$ cat config.mk
export PLATFORM = asap7
export DESIGN_NAME = r5_const_cmul
export DESIGN_NICKNAME = d
export VERILOG_FILES = /design/src/rtl/r5_const_cmul.sv
export SDC_FILE = /design/constraint.sdc
export NUM_CORES = 1
export LEC_CHECK = 0
export ABC_CLOCK_PERIOD_IN_PS = 2550
export BUFFER_PORTS_ARGS = -buffer_cell BUFx2_ASAP7_75t_R
export CAP_MARGIN = 10
export CORE_MARGIN = 1
export CORE_UTILIZATION = 60
export CORNER = TC
export DETAILED_ROUTE_END_ITERATION = 10
export HOLD_SLACK_MARGIN = 8.0
export PLACE_DENSITY = 0.86
export SYNTH_ARGS = -nofsm -noshare
export SYNTH_HDL_FRONTEND = slang
export SYNTH_SLANG_ARGS = --single-unit
$ cat constraint.sdc
# times in ps, capacitances in fF
create_clock -name clk -period 2550 [get_ports clk]
set_input_delay 127.5 -clock clk [delete_from_list [all_inputs] [get_ports clk]]
set_output_delay 127.5 -clock clk [all_outputs]
set_load 2 [all_outputs]
$ cat src/rtl/r5_const_cmul.sv
// r5_const_cmul: pipelined complex-by-real-constant multiplier for the
// radix-5 butterfly. One of four Q2.16 constants is picked per sample, with
// an optional -j rotation. Three register stages with valid/ready flow control.
// Build option: define R5CMUL_CONVERGENT_EN for round-half-to-even; the
// default build rounds half toward +inf.
module r5_const_cmul #(
    parameter int W = 16,
    parameter logic signed [17:0] K0 = 18'sd20252,
    parameter logic signed [17:0] K1 = -18'sd53020,
    parameter logic signed [17:0] K2 = 18'sd62329,
    parameter logic signed [17:0] K3 = 18'sd38521
) (
    input  logic                clk,
    input  logic                rst_n,
    input  logic                in_valid,
    output logic                in_ready,
    input  logic signed [W-1:0] in_re,
    input  logic signed [W-1:0] in_im,
    input  logic [1:0]          in_sel,
    input  logic                in_rot,
    output logic                out_valid,
    input  logic                out_ready,
    output logic signed [W-1:0] out_re,
    output logic signed [W-1:0] out_im,
    output logic                out_sat
);

    localparam int PW = W + 18;     // exact product width
    localparam int RW = W + 3;      // rounded width, room for negation and clamp

    localparam logic [PW:0]             HALF    = {{(PW-15){1'b0}}, 16'h8000};
    localparam logic signed [RW-1:0]    SAT_HI  = {4'b0000, {(W-1){1'b1}}};
    localparam logic signed [RW-1:0]    SAT_LO  = {4'b1111, {(W-1){1'b0}}};
`ifdef R5CMUL_CONVERGENT_EN
    localparam logic signed [RW-1:0]    ONE     = RW'(1);
`endif

    logic                  adv;
    logic                  s1_valid;
    logic signed [W-1:0]   s1_re;
    logic signed [W-1:0]   s1_im;
    logic [1:0]            s1_sel;
    logic                  s1_rot;
    logic signed [17:0]    k_sel;
    logic signed [PW-1:0]  a_re;
    logic signed [PW-1:0]  a_im;
    logic signed [PW-1:0]  k_ext;
    logic signed [PW-1:0]  p_re;
    logic signed [PW-1:0]  p_im;
    logic                  s2_valid;
    logic signed [PW-1:0]  s2_p_re;
    logic signed [PW-1:0]  s2_p_im;
    logic                  s2_rot;
    logic signed [RW-1:0]  r_re;
    logic signed [RW-1:0]  r_im;
    logic signed [RW-1:0]  neg_re;
    logic [W-1:0]          c_re;
    logic [W-1:0]          c_im;
    logic [W-1:0]          nxt_re;
    logic [W-1:0]          nxt_im;
    logic                  nxt_sat;

    // Round the Q2.16-scaled product back to integer scale.
    function automatic logic signed [RW-1:0] round_p(input logic signed [PW-1:0] p);
        logic [PW:0]          s;
        logic signed [RW-1:0] r;
        s = {p[PW-1], p} + HALF;
        r = s[PW:16];
`ifdef R5CMUL_CONVERGENT_EN
        // exact tie that rounded up onto an odd value: step back to the even one
        if (p[15:0] == 16'h8000 && s[16])
            r = r - ONE;
`endif
        return r;
    endfunction

    function automatic logic [W-1:0] sat_w(input logic signed [RW-1:0] r);
        if (r > SAT_HI)
            return SAT_HI[W-1:0];
        else if (r < SAT_LO)
            return SAT_LO[W-1:0];
        else
            return r[W-1:0];
    endfunction

    function automatic logic clamps(input logic signed [RW-1:0] r);
        return (r > SAT_HI) || (r < SAT_LO);
    endfunction

    assign adv      = ~out_valid | out_ready;
    assign in_ready = adv;

    // Stage 1: capture operands and per-sample controls.
    always_ff @(posedge clk or negedge rst_n) begin
        if (!rst_n) begin
            s1_valid <= 1'b0;
            s1_re    <= '0;
            s1_im    <= '0;
            s1_sel   <= '0;
            s1_rot   <= 1'b0;
        end else if (adv) begin
            s1_valid <= in_valid;
            s1_re    <= in_re;
            s1_im    <= in_im;
            s1_sel   <= in_sel;
            s1_rot   <= in_rot;
        end
    end

    // Coefficient select and sign-extended full-precision products.
    always_comb begin
        k_sel = K0;
        case (s1_sel)
            2'd0: k_sel = K0;
            2'd1: k_sel = K1;
            2'd2: k_sel = K2;
            2'd3: k_sel = K3;
            default: k_sel = K0;
        endcase
        a_re  = {{18{s1_re[W-1]}}, s1_re};
        a_im  = {{18{s1_im[W-1]}}, s1_im};
        k_ext = {{W{k_sel[17]}}, k_sel};
        p_re  = a_re * k_ext;
        p_im  = a_im * k_ext;
    end

    // Stage 2: register the exact products.
    always_ff @(posedge clk or negedge rst_n) begin
        if (!rst_n) begin
            s2_valid <= 1'b0;
            s2_p_re  <= '0;
            s2_p_im  <= '0;
            s2_rot   <= 1'b0;
        end else if (adv) begin
            s2_valid <= s1_valid;
            s2_p_re  <= p_re;
            s2_p_im  <= p_im;
            s2_rot   <= s1_rot;
        end
    end

    // Round, clamp, then optionally rotate by -j; R_re is clamped before negation.
    always_comb begin
        r_re    = round_p(s2_p_re);
        r_im    = round_p(s2_p_im);
        c_re    = sat_w(r_re);
        c_im    = sat_w(r_im);
        neg_re  = -{{3{c_re[W-1]}}, c_re};
        nxt_re  = c_re;
        nxt_im  = c_im;
        nxt_sat = clamps(r_re) | clamps(r_im);
        if (s2_rot) begin
            nxt_re  = c_im;
            nxt_im  = sat_w(neg_re);
            nxt_sat = nxt_sat | clamps(neg_re);
        end
    end

    // Stage 3: output register, held while downstream stalls.
    always_ff @(posedge clk or negedge rst_n) begin
        if (!rst_n) begin
            out_valid <= 1'b0;
            out_re    <= '0;
            out_im    <= '0;
            out_sat   <= 1'b0;
        end else if (adv) begin
            out_valid <= s2_valid;
            out_re    <= nxt_re;
            out_im    <= nxt_im;
            out_sat   <= s2_valid & nxt_sat;
        end
    end

endmodule

==> qor.yml <==
outcome: "finished clean"
synth_top_cell_area_share_pct: 15.5
ant_nets: 0
track_usage_pct: 13.9
async_reset_ff_share_pct: 100
ys_top_cells_by_area: "FAx1, DFFASRHQNx1, AO21x1"
path_class: "flip-flop to flip-flop"
cts-root-buf: "BUFx8"
num_antenna_cells: 0
final_cell_mix: "INVx1, AO21x1, FAx1"
first_pass_iters: 5
tightest_slew_ps: 252
fmax_mhz: 793
netlist_area_um2: 367
multi_input_area_um2: 286
grt_pass1_wl_mm: 12.9
fp.coreArea_um2: 606
postCtsSetupBuffers: 0
yosys_most_used_dff: "DFFASRHQNx1"
cts_hold_buf: 0
rsz0062_at_grt: "false"
arrival_ps: 1305
syn2layout_area_growth_pct: 0.795
layout-drive-gt1-share_pct: 31.8
insertion_delay_ps: 63
place_congestion: 0.648
viasPerCell: 8.34
ys_types: 47
cts_max_level: 3
first_iter_violations: 1163
grt_pass1_vias: 24300
clk_path_buf_depth: 2
syn_inst: 3254
vias: 28500
cts_buffers: 9
tritoncts: "built"
grt-ovfl-total: 0
die_area_um2: 715
wl_per_cell_um: 2.42
dp_hpwl_mm: 6.36
setup-violations-final: 0
io_buffers: 73
io_pins: 74
layout_commonest_cell: "INVx1"
hold_viol: 0
drv_cap: 0
syn_area_per_cell_um2: 0.113
period_needed_ps: 1261
drc: 0
critPathLaunchType: "flip-flop"
min-delay-path-class: "flip-flop to flip-flop"
clkSinkCount: 108
num_rows: 91
required_ps: 2594
finalSetupTns_ps: 0
clk_pin_slew_ps: 24
period_share_pct: 49.4
die_y_um: 26.7
relSlewSlack_pct: 21.3
fill_cells: 3136
fp.dieW_um: 26.7
slew_violations: 0
ctsResizeCount: 0
ys_seq_area_share_pct: 11.2
grt_max_degree: 164
finalWirelength_mm: 8.27
initial_core_util_pct: 60.5
final_nets: 3543
setup.worst_path.end_class: "flip-flop"
skew_ps: 4.97
synth_seq_cells: 108
cp_max_fo: 101
synth_warnings: 1
yosysTopAreaCell: "FAx1"
seq_area_um2: 40.9
[cell usage after synthesis, drive strengths merged (86+ instances only)]
master / instances
OR2: 104
INV: 528
XOR2: 115
XNOR2: 159
NOR2: 173
NAND2: 182
AO21: 323
DFFASRHQN: 108
AND3: 86
AND2: 185
FA: 278
OR3: 114
OA21: 159
BUF: 237
[state kept, by name, indices dropped and copies added (netlist names)]
name       cells
out_im        16
out_re        16
out_sat        1
out_valid      1
s1_im         16
s1_re         16
s1_rot         1
s1_sel         2
s1_valid       1
s2_p_im       17
s2_p_re       19
s2_rot         1
s2_valid       1
[metal layers]
layer	vias up	GRT usage [%]	routed length [um]
M7	-	0.252	17
M6	4	0.00880	11
M5	14	1.61	125
M4	175	4.40	1490
M3	2878	27.5	4050
M2	15500	34.2	2570
M1	9942	-	-
[metrics by stage]
stage | hold slack [ps] | cell area, um2 | util [%] | worst slack, ps | cells
floorplan | 54.8 | 372 | - | 1466 | 3361
global placement | 56.6 | 367 | 60.5 | 1422 | 3396
detailed placement | 57.6 | 367 | 60.5 | 1397 | 3396
CTS | 57.0 | 369 | 60.9 | 1396 | 3411
global route | 58.8 | 370 | 61.0 | 1282 | 3412
finish | 56.9 | 370 | 61.0 | 1289 | 3412
[critical path: stages, from the launching register on]
cell         delay [ps]
DFFASRHQNx1          74
BUFx10               42
BUFx24               55
BUFx3               100
NAND2x1              44
BUFx3                59
OR3x1                30
AND3x1               32
FAx1                 67
FAx1                 66
INVx1                21
FAx1                 20
INVx1                18
FAx1                 43
INVx1                21
FAx1                108
XOR2x2               61
NAND2x1              19
OA21x2               29
OA21x2               23
OA21x2               25
OR3x1                27
OA211x2              35
OA21x2               25
MAJx2                28
MAJx2                29
XNOR2x2              29
AO21x1               18
[cell families after synthesis]
family                   Yosys count  share of synthesized area [%]
AND/OR/NAND/NOR                  872                           21.2
adder cells (fa/ha/maj)          351                           18.1
AO/OA/AOI/OAI                    883                           26.6
flip-flops                       108                           11.2
other                              1                         0.0119
buffers and inverters            765                           11.0
XOR/XNOR                         274                           12.0
[final cells by class]
type,count,share of cell area (%)
clock buffer,9,0.426
inverter,528,6.27
tie,108,1.28
multi-input combinational,2380,77.2
sequential,108,11.1
tap,182,1.43
timing repair buffer,91,2.04
clock inverter,6,0.296
[path summary, 6_finish.rpt]
| kind | start | endpoint | slack [ps] | depth (start not counted) |
|---|---|---|---|---|
| max reg2reg | s1_sel[0] | s2_p_re[32] | 1289 | 27 |
| min | out_sat | out_sat | 57 | 1 |
| min in group asynchronous | rst_n | out_re[5] | 85 | 1 |
| min reg2reg | out_sat | out_sat | 57 | 1 |
| max in group asynchronous | rst_n | s1_im[7] | 2300 | 2 |
| max | s1_sel[0] | s2_p_re[32] | 1289 | 27 |
Power is not shown: default switching activity piles up to over one toggle a cycle in this logic, so the estimate is an artifact.
